<file path="config.mk">
export PLATFORM = asap7
export DESIGN_NAME = bus_arbiter_flat
export DESIGN_NICKNAME = d
export VERILOG_FILES = /design/src/rtl/bus_arbiter_if.sv /design/src/rtl/bus_arbiter.sv /design/src/flat_wrapper.sv
export SDC_FILE = /design/constraint.sdc
export NUM_CORES = 1
export LEC_CHECK = 0
export ABC_AREA = 1
export BUFFER_PORTS_ARGS = -buffer_cell BUFx2_ASAP7_75t_R
export CAP_MARGIN = 20
export CORE_MARGIN = 1
export CORE_UTILIZATION = 50
export CORNER = WC
export DETAILED_ROUTE_END_ITERATION = 6
export PLACE_DENSITY = 0.88
export SYNTH_ARGS = -nofsm -noshare
export SYNTH_HDL_FRONTEND = slang
export SYNTH_SLANG_ARGS = --single-unit
</file>
<file path="constraint.sdc">
# times in ps, capacitances in fF
create_clock -name CLK -period 492 [get_ports CLK]
set_clock_uncertainty 5 [all_clocks]
set_input_delay 98.4 -clock CLK [delete_from_list [all_inputs] [get_ports CLK]]
set_output_delay 98.4 -clock CLK [all_outputs]
set_load 10 [all_outputs]
</file>
<file path="src/rtl/bus_arbiter_if.sv">
// bus_arbiter_if -- bus handshake signals between the requesting side
// (device interrupt, DMA controller, CPU memory port) and bus_arbiter.
//
//   dev_irq      : device has a block ready              (master -> slave)
//   BR           : bus request from the DMA controller   (master -> slave)
//   cpu_mem_busy : CPU memory access in flight           (master -> slave)
//   BG           : bus grant to the DMA controller       (slave -> master)
//   cmd[31:0]    : DMA command {ADDR, LEN}, 0 = none     (slave -> master)
//   cpu_stall    : CPU must not start a memory access    (slave -> master)
//   done         : one-cycle pulse on transfer complete  (slave -> master)
//   xfer_count   : completed transfers, wraps 255->0     (slave -> master)
//   bus_error    : one-cycle pulse on grant timeout      (slave -> master)
//
// modport master : the requesting side
// modport slave  : the arbiter
interface bus_arbiter_if;
  logic        dev_irq;
  logic        BR;
  logic        cpu_mem_busy;
  logic        BG;
  logic [31:0] cmd;
  logic        cpu_stall;
  logic        done;
  logic [7:0]  xfer_count;
  logic        bus_error;

  modport master (
    output dev_irq, BR, cpu_mem_busy,
    input  BG, cmd, cpu_stall, done, xfer_count, bus_error
  );

  modport slave (
    input  dev_irq, BR, cpu_mem_busy,
    output BG, cmd, cpu_stall, done, xfer_count, bus_error
  );
endinterface

</file>
<file path="src/rtl/bus_arbiter.sv">
// bus_arbiter -- CPU/DMA bus arbiter.
//
// A device interrupt makes the arbiter issue a DMA command {DMA_ADDR, DMA_LEN}
// on cmd; the DMA controller answers with BR. The CPU is stalled, and once its
// in-flight memory access has finished the bus is granted (BG) until BR drops.
// Interrupts arriving while busy are remembered (collapsed to one) and served
// on return to IDLE. All outputs are registered.
//
// Ports:
//   CLK     : system clock, rising edge
//   reset_n : asynchronous active-low reset
//   bus     : bus_arbiter_if.slave (dev_irq, BR, cpu_mem_busy in;
//             BG, cmd, cpu_stall, done, xfer_count, bus_error out)
//
// Parameters:
//   DMA_ADDR : address placed in cmd[31:16]
//   DMA_LEN  : length in words placed in cmd[15:0]
//   TIMEOUT  : maximum number of GRANT cycles (ARB_TIMEOUT_EN only)
//
// Optional feature macro: ARB_TIMEOUT_EN
//   Defined   : grants are bounded to TIMEOUT cycles; on expiry BG drops,
//               bus_error pulses and no new grant is given until BR has been
//               seen low.
//   Undefined : grants are unbounded and bus_error is tied to 0.
module bus_arbiter #(
  parameter logic [15:0] DMA_ADDR = 16'h01F4,
  parameter logic [15:0] DMA_LEN  = 16'd12,
  parameter logic [7:0]  TIMEOUT  = 8'd255
) (
  input logic           CLK,
  input logic           reset_n,
  bus_arbiter_if.slave  bus
);

  typedef enum logic [2:0] {
    IDLE,
    CMD,
    WAIT_IDLE,
    GRANT,
    RELEASE
  } state_t;

  state_t      state;
  logic        bg_q;
  logic [31:0] cmd_q;
  logic        stall_q;
  logic        done_q;
  logic [7:0]  count_q;
  logic        pending;
  logic        grant_blocked;

`ifdef ARB_TIMEOUT_EN
  logic [7:0]  tcnt;
  logic        err_q;
  logic        tmo_block;

  assign grant_blocked = tmo_block;
  assign bus.bus_error = err_q;
`else
  logic        unused_timeout;

  assign grant_blocked  = 1'b0;
  assign bus.bus_error  = 1'b0;
  assign unused_timeout = ^TIMEOUT;
`endif

  assign bus.BG         = bg_q;
  assign bus.cmd        = cmd_q;
  assign bus.cpu_stall  = stall_q;
  assign bus.done       = done_q;
  assign bus.xfer_count = count_q;

  always_ff @(posedge CLK or negedge reset_n) begin
    if (!reset_n) begin
      state   <= IDLE;
      bg_q    <= 1'b0;
      cmd_q   <= '0;
      stall_q <= 1'b0;
      done_q  <= 1'b0;
      count_q <= '0;
      pending <= 1'b0;
`ifdef ARB_TIMEOUT_EN
      tcnt      <= '0;
      err_q     <= 1'b0;
      tmo_block <= 1'b0;
`endif
    end else begin
      done_q <= 1'b0;
`ifdef ARB_TIMEOUT_EN
      err_q <= 1'b0;
      // A timed-out requester must be seen releasing BR before it can win again.
      if (!bus.BR)
        tmo_block <= 1'b0;
`endif

      // Interrupts outside IDLE are remembered; repeats collapse into one.
      if (state != IDLE && bus.dev_irq)
        pending <= 1'b1;

      case (state)
        IDLE: begin
          if (bus.BR) begin
            // A bus request wins over a new interrupt; the interrupt waits.
            state   <= WAIT_IDLE;
            stall_q <= 1'b1;
            if (bus.dev_irq)
              pending <= 1'b1;
          end else if (bus.dev_irq || pending) begin
            state   <= CMD;
            cmd_q   <= {DMA_ADDR, DMA_LEN};
            pending <= 1'b0;
          end
        end

        CMD: begin
          if (bus.BR) begin
            state   <= WAIT_IDLE;
            cmd_q   <= '0;
            stall_q <= 1'b1;
          end
        end

        WAIT_IDLE: begin
          if (!bus.BR) begin
            // Request withdrawn before grant: abort silently.
            state   <= IDLE;
            stall_q <= 1'b0;
          end else if (!bus.cpu_mem_busy && !grant_blocked) begin
            state <= GRANT;
            bg_q  <= 1'b1;
`ifdef ARB_TIMEOUT_EN
            tcnt  <= '0;
`endif
          end
        end

        GRANT: begin
          if (!bus.BR) begin
            state   <= RELEASE;
            bg_q    <= 1'b0;
            done_q  <= 1'b1;
            count_q <= count_q + 8'd1;
          end
`ifdef ARB_TIMEOUT_EN
          // tcnt counts completed GRANT cycles; the edge closing cycle
          // number TIMEOUT is the expiry point.
          else if (tcnt + 8'd1 == TIMEOUT) begin
            state     <= RELEASE;
            bg_q      <= 1'b0;
            err_q     <= 1'b1;
            tmo_block <= 1'b1;
            tcnt      <= tcnt + 8'd1;
          end else begin
            tcnt <= tcnt + 8'd1;
          end
`endif
        end

        RELEASE: begin
          state   <= IDLE;
          stall_q <= 1'b0;
        end

        default: begin
          state   <= IDLE;
          bg_q    <= 1'b0;
          cmd_q   <= '0;
          stall_q <= 1'b0;
        end
      endcase
    end
  end

endmodule

</file>
<file path="src/flat_wrapper.sv">
// flat-port wrapper written by rule: the top's interface ports become plain ports
module bus_arbiter_flat 
#(
  parameter logic [15:0] DMA_ADDR = 16'h01F4,
  parameter logic [15:0] DMA_LEN  = 16'd12,
  parameter logic [7:0]  TIMEOUT  = 8'd255
)
  (CLK, reset_n, bus_dev_irq, bus_BR, bus_cpu_mem_busy, bus_BG, bus_cmd, bus_cpu_stall, bus_done, bus_xfer_count, bus_bus_error);
  bus_arbiter_if bus_i ();
  input logic CLK;
  input logic reset_n;
  input wire logic [$bits(bus_i.dev_irq)-1:0] bus_dev_irq;
  input wire logic [$bits(bus_i.BR)-1:0] bus_BR;
  input wire logic [$bits(bus_i.cpu_mem_busy)-1:0] bus_cpu_mem_busy;
  output wire logic [$bits(bus_i.BG)-1:0] bus_BG;
  output wire logic [$bits(bus_i.cmd)-1:0] bus_cmd;
  output wire logic [$bits(bus_i.cpu_stall)-1:0] bus_cpu_stall;
  output wire logic [$bits(bus_i.done)-1:0] bus_done;
  output wire logic [$bits(bus_i.xfer_count)-1:0] bus_xfer_count;
  output wire logic [$bits(bus_i.bus_error)-1:0] bus_bus_error;
  assign bus_i.dev_irq = bus_dev_irq;
  assign bus_i.BR = bus_BR;
  assign bus_i.cpu_mem_busy = bus_cpu_mem_busy;
  assign bus_BG = bus_i.BG;
  assign bus_cmd = bus_i.cmd;
  assign bus_cpu_stall = bus_i.cpu_stall;
  assign bus_done = bus_i.done;
  assign bus_xfer_count = bus_i.xfer_count;
  assign bus_bus_error = bus_i.bus_error;
  bus_arbiter #(.DMA_ADDR(DMA_ADDR), .DMA_LEN(DMA_LEN), .TIMEOUT(TIMEOUT)) u_core (.CLK(CLK), .reset_n(reset_n), .bus(bus_i));
endmodule
</file>
==> results of run 1 <==
[sequential cells by signal (all words and copies together), names as in the netlist]
signal and cells:
u_core.bus.cmd 1, u_core.bus.xfer_count 8, u_core.bus.cpu_stall 1, u_core.bus.done 1, u_core.bus.BG 1, u_core.state 3, u_core.pending 1
[report_power, final]
part	total (uW)	internal, uW	switching [uW]
combinational	160	44.3	116
clock	20.1	10.2	9.86
sequential	64.3	48.9	15.3
total	244	103	141
[Yosys cell counts (all sizes together)]
cell,count
TIELO,1
OA21,2
OR4,2
TIEHI,1
AND2,1
AO21,4
DFFASRHQN,16
NAND3,1
BUF,33
INV,23
XOR2,5
AND3,1
NOR3,1
OAI21,8
NAND2,19
NOR2,16
AOI21,4
OR3,2
[critical path: stages, from the launching register on]
cell and delay (ps):
DFFASRHQNx1 161, INVx8 29, NAND2x2 38, NOR2x2 37
NAND2x1 35, NOR2x1 29, XOR2x2 55
[path summary, 6_finish.rpt]
kind                                          start                  endpoint  slack [ps]
max                                 u_core.state[0]  u_core.bus.xfer_count[2]          73
min                                         reset_n      u_core.bus.cpu_stall          29
max reg2reg                         u_core.state[0]  u_core.bus.xfer_count[2]          73
min reg2reg                u_core.bus.xfer_count[6]  u_core.bus.xfer_count[6]          87
max in group asynchronous                   reset_n  u_core.bus.xfer_count[1]         421
min in group CLK                   bus_cpu_mem_busy             u_core.bus.BG          56
[per-stage QoR]
step           utilization [%]  hold WS, ps  total power (uW)  cell area (sq um)
2_1_floorplan                -         65.2               213               18.7
3_3_place_gp              57.9         85.7               223               19.0
4_1_cts                   59.1         30.1               245               19.4
6_report                  59.1         28.8               244               19.4
5_1_grt                   59.1         29.1               252               19.4
3_5_place_dp              57.9         88.5               225               19.0
[layer usage]
layer	global-route usage, %	up-vias
M5	3.96	0
M6	0	0
M3	11.3	82
M7	0	-
M4	2.36	36
M2	10.4	526
M1	-	413
[cell type report]
class	instances	area [sq um]
Clock buffer	4	0.394
Fill cell	181	13.4
Inverter	23	1.30
Multi-Input combinational cell	66	6.93
Sequential cell	16	6.07
Tap cell	42	1.22
Tie cell	41	1.79
Timing Repair Buffer	23	1.68
[logic make-up after synthesis]
logic type	Yosys count	synth area share, %
compound gates	18	11.5
xor+xnor	5	4.73
buf+inv	56	22.9
flops	16	35.7
other cells	2	0.515
simple gates	43	24.6
==> results.json, run 1 <==
{
  "fin_crit_ps": 419,
  "die_w_microns": 7.83,
  "critical_path_class": "reg -> reg",
  "post-place-cells": 211,
  "synth_warnings": 1,
  "ys_top_cells_by_area": "DFFASRHQNx1, BUFx2, NAND2x1",
  "drive_gt1_share_pct": 24.3,
  "start_util_pct": 51.8,
  "final_antenna_net_count": 0,
  "maxCapViolations": 0,
  "leakagePower_uw": 0.161,
  "final_common_cell": "BUFx2",
  "final_cell_mix": "BUFx2, TIELOx1, INVx1",
  "die_area_sq_um": 61.2,
  "drtIter0Drc": 24,
  "clockBufferDepth": 2,
  "critPathMaxFanout": 7,
  "holdCritPathClass": "in -> async",
  "cts_resized": 0,
  "fp.dieH_microns": 7.83,
  "worstRegToRegCells": 6,
  "syn_avg_cell_area_sq_um": 0.121,
  "netlist_instances": 140,
  "h-tree-depth": 1,
  "finalCritPeriodShare_pct": 85.1,
  "yosysSeqAreaShare_pct": 35.7,
  "crit_arrival_ps": 453,
  "syn_area_sq_um": 17.0,
  "gp_congestion": 0.509,
  "hold_viol": 0,
  "wl_microns": 265,
  "via_count": 1057,
  "tritoncts": "done",
  "post-cts-setup-buffers": 0,
  "grt_pass1_vias": 1026,
  "rsz0062_at_grt": "no",
  "tightest_slew_ps": 165,
  "start_kind": "flop",
  "clock.fmax_mhz": 2390,
  "hold_buffers": 0,
  "place_worst_setup_slack_ps": 85.0,
  "fin_nets": 179,
  "wl_m4_microns": 29,
  "power.density_nw_per_um2": 12600,
  "fin_cells": 215,
  "top_layer": "M5",
  "area_growth_pct": 14.2,
  "clk_pin_slew_worst_paths_ps": 46,
  "maxSlewHeadroom_pct": 48.6,
  "drt-m2-wl_microns": 82,
  "required_ps": 526,
  "via_per_inst": 4.92,
  "ys_types": 24,
  "track_usage_pct": 5.66,
  "cts_buffers": 3,
  "slew_violations": 0,
  "synth_top_cell_by_area": "DFFASRHQNx1",
  "diodes": 0,
  "detail_route.wl_per_cell_microns": 1.23,
  "io_pins": 49,
  "clkLatencyLatePin_ps": 66,
  "grt_pass1_wl_microns": 437,
  "status": "complete, no violations",
  "finalSetupTns_ps": 0,
  "finalSetupViolations": 0,
  "route.m3.wl_microns": 129,
  "setup_slack_ps": 73.2,
  "port_buffers": 23,
  "cp-end-kind": "flop",
  "dr.pass1.iters": 2,
  "rows": 21,
  "clkSinkCount": 16,
  "overflow": 0,
  "ir_drop_uv": 6140,
  "ys_ff_latch": 16,
  "synth.top_cell.area_share_pct": 35.7,
  "cts_root_buf": "BUFx2",
  "drc": 0,
  "grt_max_degree": 17,
  "core_sq_um": 32.8,
  "hpwl_microns": 226
}
Power figures use the tool's default switching activity.
==> run 2: changes to the inputs <==
Settings changed: CELL_PAD_IN_SITES_DETAIL_PLACEMENT from default to 1, CELL_PAD_IN_SITES_GLOBAL_PLACEMENT from default to 2, CORE_UTILIZATION 50 to 30.
==> results.json, run 2 (same netlist as run 1, synthesis figures left out) <==
{
  "maxCapViolations": 0,
  "track_usage_pct": 4.10,
  "grt_pass1_wl_microns": 469,
  "clkLatencyLatePin_ps": 67,
  "fin_nets": 179,
  "critPathMaxFanout": 7,
  "drive_gt1_share_pct": 24.3,
  "fin_crit_ps": 407,
  "fp.dieH_microns": 9.52,
  "worstReg2RegStart": "u_core.state[0]",
  "overflow": 0,
  "power_uw": 244,
  "clock.fmax_mhz": 2450,
  "area_growth_pct": 16.2,
  "top_layer": "M5",
  "clkSinkCount": 16,
  "p_int_uw": 103,
  "start_kind": "flop",
  "r2r_slack_ps": 85,
  "swShare_pct": 57.6,
  "start_util_pct": 31.2,
  "detail_route.wl_per_cell_microns": 1.23,
  "via_per_inst": 4.54,
  "leakagePower_uw": 0.161,
  "post-cts-setup-buffers": 0,
  "h-tree-depth": 1,
  "tightest_slew_ps": 158,
  "worstRegToRegCells": 6,
  "wl_microns": 280,
  "combPwrFrac_pct": 65.4,
  "maxSlewHeadroom_pct": 50.7,
  "core_sq_um": 54.3,
  "die_area_sq_um": 90.6,
  "ir_drop_uv": 1390,
  "drtIter0Drc": 26,
  "drt-m2-wl_microns": 106,
  "drc": 0,
  "slew_violations": 0,
  "rows": 27,
  "cts_buffers": 3,
  "io_pins": 49,
  "status": "complete, no violations",
  "final_antenna_net_count": 0,
  "cts_root_buf": "BUFx2",
  "r2r-end": "u_core.bus.xfer_count[2]",
  "rsz0062_at_grt": "no",
  "holdCritPathClass": "in -> async",
  "tritoncts": "done",
  "required_ps": 529,
  "route.m3.wl_microns": 117,
  "clockBufferDepth": 2,
  "gp_congestion": 0.497,
  "largest_reg_flops": 8,
  "crit_arrival_ps": 444,
  "final_util_pct": 36.3,
  "clkPwrFrac_pct": 8.3,
  "diodes": 0,
  "cts_resized": 0,
  "post-place-cells": 223,
  "final_cell_mix": "BUFx2, TIELOx1, INVx1",
  "grt_pass1_vias": 1086,
  "clk_pin_slew_worst_paths_ps": 48,
  "power.density_nw_per_um2": 12400,
  "finalSetupViolations": 0,
  "finalCritPeriodShare_pct": 82.8,
  "wl_m4_microns": 27,
  "finalSetupTns_ps": 0,
  "critical_path_class": "reg -> reg",
  "cp-end-kind": "flop",
  "final_common_cell": "BUFx2",
  "p_seq_share_pct": 26.2,
  "dr.pass1.iters": 2,
  "via_count": 1031,
  "p_sw_uw": 140,
  "port_buffers": 23,
  "hold_viol": 0,
  "hpwl_microns": 240,
  "grt_max_degree": 17,
  "fin_cells": 227,
  "die_w_microns": 9.52,
  "hold_buffers": 0
}
## run 2: cell counts in the layout (fill, tap and decap cells not counted)
No cell type changed its count.
## run 2: power groups by stage
stage          sequential (uW)  combinational, uW  clock (uW)
5_1_grt                   65.4                167        21.7
6_report                  63.9                160        20.4
3_5_place_dp              65.2                161           0
3_3_place_gp              65.1                161           0
2_1_floorplan             60.8                152           0
4_1_cts                   64.3                161        20.6
## run 2: how the worst max path moves through the flow
stage | start | endpoint | depth (start not counted)
after floorplan | u_core.bus.cmd[23] | bus_cmd[18] | 2
after global placement | u_core.state[0] | u_core.bus.xfer_count[2] | 6
after detailed placement | u_core.state[0] | u_core.bus.xfer_count[2] | 6
after CTS | u_core.state[0] | u_core.bus.xfer_count[2] | 6
after global routing | u_core.state[0] | u_core.bus.xfer_count[2] | 6
final | u_core.state[0] | u_core.bus.xfer_count[2] | 6
## run 2: worst max-delay path: stages (launching register included)
cell and delay, ps:
DFFASRHQNx1 158, INVx8 28, NAND2x2 36, NOR2x2 36, NAND2x1 34, NOR2x1 28, XOR2x2 56
## run 2: layout make-up
type	instances	area (sq um)
tie cells	41	1.79
inverters	23	1.30
fillers	365	34.6
well taps	54	1.57
clock buffers	4	0.394
multi-input cells	66	6.93
repair buffers	23	1.68
flip-flops and latches	16	6.07
## run 2: routing by layer
layer	up-vias	global-route usage, %
M2	523	8.65
M4	34	2.07
M5	0	2.78
M7	-	0
M6	0	0
M3	61	6.92
M1	413	-
## run 2: stage by stage
stage / area (sq um) / setup WS (ps) / hold slack [ps]
2_1_floorplan: 18.7 / 105 / 65.2
3_3_place_gp: 19.3 / 93.8 / 87.1
3_5_place_dp: 19.3 / 88.6 / 87.1
4_1_cts: 19.7 / 83.5 / 29.6
5_1_grt: 19.7 / 71.3 / 28.7
6_report: 19.7 / 84.6 / 28.9
==> run 3: changes to the inputs <==
Settings changed: ABC_AREA 1 to 0, CORE_UTILIZATION 30 to 28, PLACE_DENSITY 0.88 to 0.87.
Clock period 492 ps to 390 ps, I/O delays scaled along.
==> results.json, run 3 <==
{
  "status": "complete, no violations",
  "finalInstanceArea_sq_um": 16.6,
  "h-tree-depth": 1,
  "ys_types": 26,
  "grt_max_degree": 17,
  "leakagePower_uw": 0.122,
  "clkSinkCount": 16,
  "yosysSeqAreaShare_pct": 44.8,
  "drive_gt1_share_pct": 33.3,
  "n_fill_cell": 306,
  "track_usage_pct": 4.20,
  "synth_warnings": 1,
  "cts_root_buf": "BUFx2",
  "ys_ff_latch": 16,
  "ir_drop_uv": 2130,
  "power.density_nw_per_um2": 13200,
  "synth_compound_area_share_pct": 8.73,
  "clk_pin_slew_worst_paths_ps": 40,
  "slew_violations": 0,
  "gp_congestion": 0.506,
  "critPathMaxFanout": 5,
  "synth.top_cell.area_share_pct": 44.8,
  "tritoncts": "done",
  "async_flop_share_pct": 100,
  "via_count": 880,
  "synth-simple-area-share_pct": 14.1,
  "finalSetupViolations": 0,
  "yosysMostFrequentCell": "BUFx2",
  "syn_avg_cell_area_sq_um": 0.128,
  "synth_xor_area_share_pct": 7.33,
  "tightest_slew_ps": 105,
  "final_cell_mix": "BUFx2, TIELOx1, INVx1",
  "synth_comb_area_leader": "buffers and inverters",
  "maxCapViolations": 0,
  "dpl_cell_area_sq_um": 16.4,
  "wl_microns": 256,
  "netlist_instances": 106,
  "maxSlewHeadroom_pct": 67.2,
  "dr.pass1.iters": 2,
  "cts_buffers": 3,
  "required_ps": 420,
  "holdCritPathClass": "in -> async",
  "area_growth_pct": 22.7,
  "via_per_inst": 4.54,
  "die_area_sq_um": 80.1,
  "grt_pass1_vias": 918,
  "fin_crit_ps": 379,
  "clock.fmax_mhz": 2640,
  "core_sq_um": 46.7,
  "fp.dieH_microns": 8.95,
  "port_buffers": 23,
  "hold_viol": 0,
  "finalSetupTns_ps": 0,
  "final_util_pct": 35.6,
  "hpwl_microns": 221,
  "syn_area_sq_um": 13.5,
  "drtIter0Drc": 23,
  "rows": 25,
  "ys_top_cells_by_count": "BUFx2, INVx1, DFFASRHQNx1, OR3x1, XNOR2x2",
  "die_w_microns": 8.95,
  "finalCritPeriodShare_pct": 97.3,
  "final_antenna_net_count": 0,
  "start_kind": "flop",
  "grt_pass1_wl_microns": 409,
  "synth_top_cell_by_area": "DFFASRHQNx1",
  "synth-adder-area-share_pct": 0,
  "detail_route.wl_per_cell_microns": 1.32,
  "drc": 0,
  "synth_flop_cell": "DFFASRHQNx1",
  "critical_path_class": "reg -> reg",
  "diodes": 0,
  "clkLatencyLatePin_ps": 64,
  "crit_arrival_ps": 409,
  "io_pins": 49,
  "post-cts-setup-buffers": 0,
  "largest_reg_flops": 8,
  "cp-end-kind": "flop",
  "cts_resized": 0,
  "ys_top_cells_by_area": "DFFASRHQNx1, BUFx2, INVx1",
  "clockBufferDepth": 2,
  "final_common_cell": "BUFx2",
  "hold_buffers": 0,
  "start_util_pct": 29.0,
  "overflow": 0,
  "fin_nets": 151,
  "rsz0062_at_grt": "no"
}
[run 3: cell types whose count changed in the layout (fill, tap and decap cells not counted), sizes merged, moves of 3 or more]
cell   change
AND4       +3
INV        -3
XOR2       -5
AOI21      -3
NAND2     -17
XNOR2      +6
BUF        +5
NOR2      -16
OAI21      -6
[run 3: power by group]
group          internal, uW  switching [uW]  leakage (uW)
combinational          35.7             104        0.0807
sequential             53.0            8.93        0.0389
clock                  6.20            11.0       0.00283
[run 3: layout make-up]
type / count / area [sq um] / share of cell area [%]
Sequential cell: 16 / 6.07 / 36.5
Multi-Input combinational cell: 35 / 4.08 / 24.6
Timing Repair Buffer: 29 / 2.11 / 12.7
Tie cell: 41 / 1.79 / 10.8
Tap cell: 50 / 1.46 / 8.78
Inverter: 20 / 0.875 / 5.27
Clock buffer: 3 / 0.219 / 1.32
[run 3: routing by layer]
layer / part of all wire (%) / global-route usage, % / vias to the layer above / wire length, microns
M4: 13 / 2.73 / 29 / 33
M7: 0 / 0 / - / 0
M6: 0 / 0 / 0 / 0
M5: 9.4 / 3.13 / 0 / 24
M3: 47 / 7.79 / 63 / 120
M1: - / - / 329 / -
M2: 30 / 7.25 / 459 / 77
[run 3: metrics by stage]
| stage | hold slack (ps) | std cells | power (uW) | worst slack [ps] |
|---|---|---|---|---|
| 6_report | 12.2 | 194 | 219 | 10.6 |
| 5_1_grt | 11.0 | 194 | 226 | 2.79 |
| 4_1_cts | 11.6 | 194 | 221 | 9.68 |
| 3_5_place_dp | 79.9 | 191 | 204 | 11.5 |
| 3_3_place_gp | 76.8 | 191 | 202 | 16.4 |
| 2_1_floorplan | 44.8 | 145 | 184 | -2.98 |
[run 3: cell families (layout without fill, tap and decap cells)]
kind of cell	count (synthesis)	count (layout)
compound gates	10	10
xor+xnor	6	6
buf+inv	53	52
flops	16	16
other cells	2	41
simple gates	19	19
[run 3: worst paths after layout]
path / depth (start not counted) / from / slack (ps) / end
worst max-delay path: 4 / u_core.state[1] / 11 / u_core.bus.xfer_count[7]
worst min-delay path: 1 / reset_n / 12 / u_core.bus.cmd[23]
worst max register to register: 4 / u_core.state[1] / 11 / u_core.bus.xfer_count[7]
worst min register to register: 1 / u_core.pending / 79 / u_core.pending
max in group asynchronous: 1 / reset_n / 336 / u_core.bus.xfer_count[4]
min in group CLK: 3 / bus_dev_irq / 36 / u_core.pending
[run 3: critical path, stage by stage (launching register included)]
cell	delay (ps)
DFFASRHQNx1	107
OR2x6	51
OR5x2	97
OR4x1	69
XNOR2x1	21
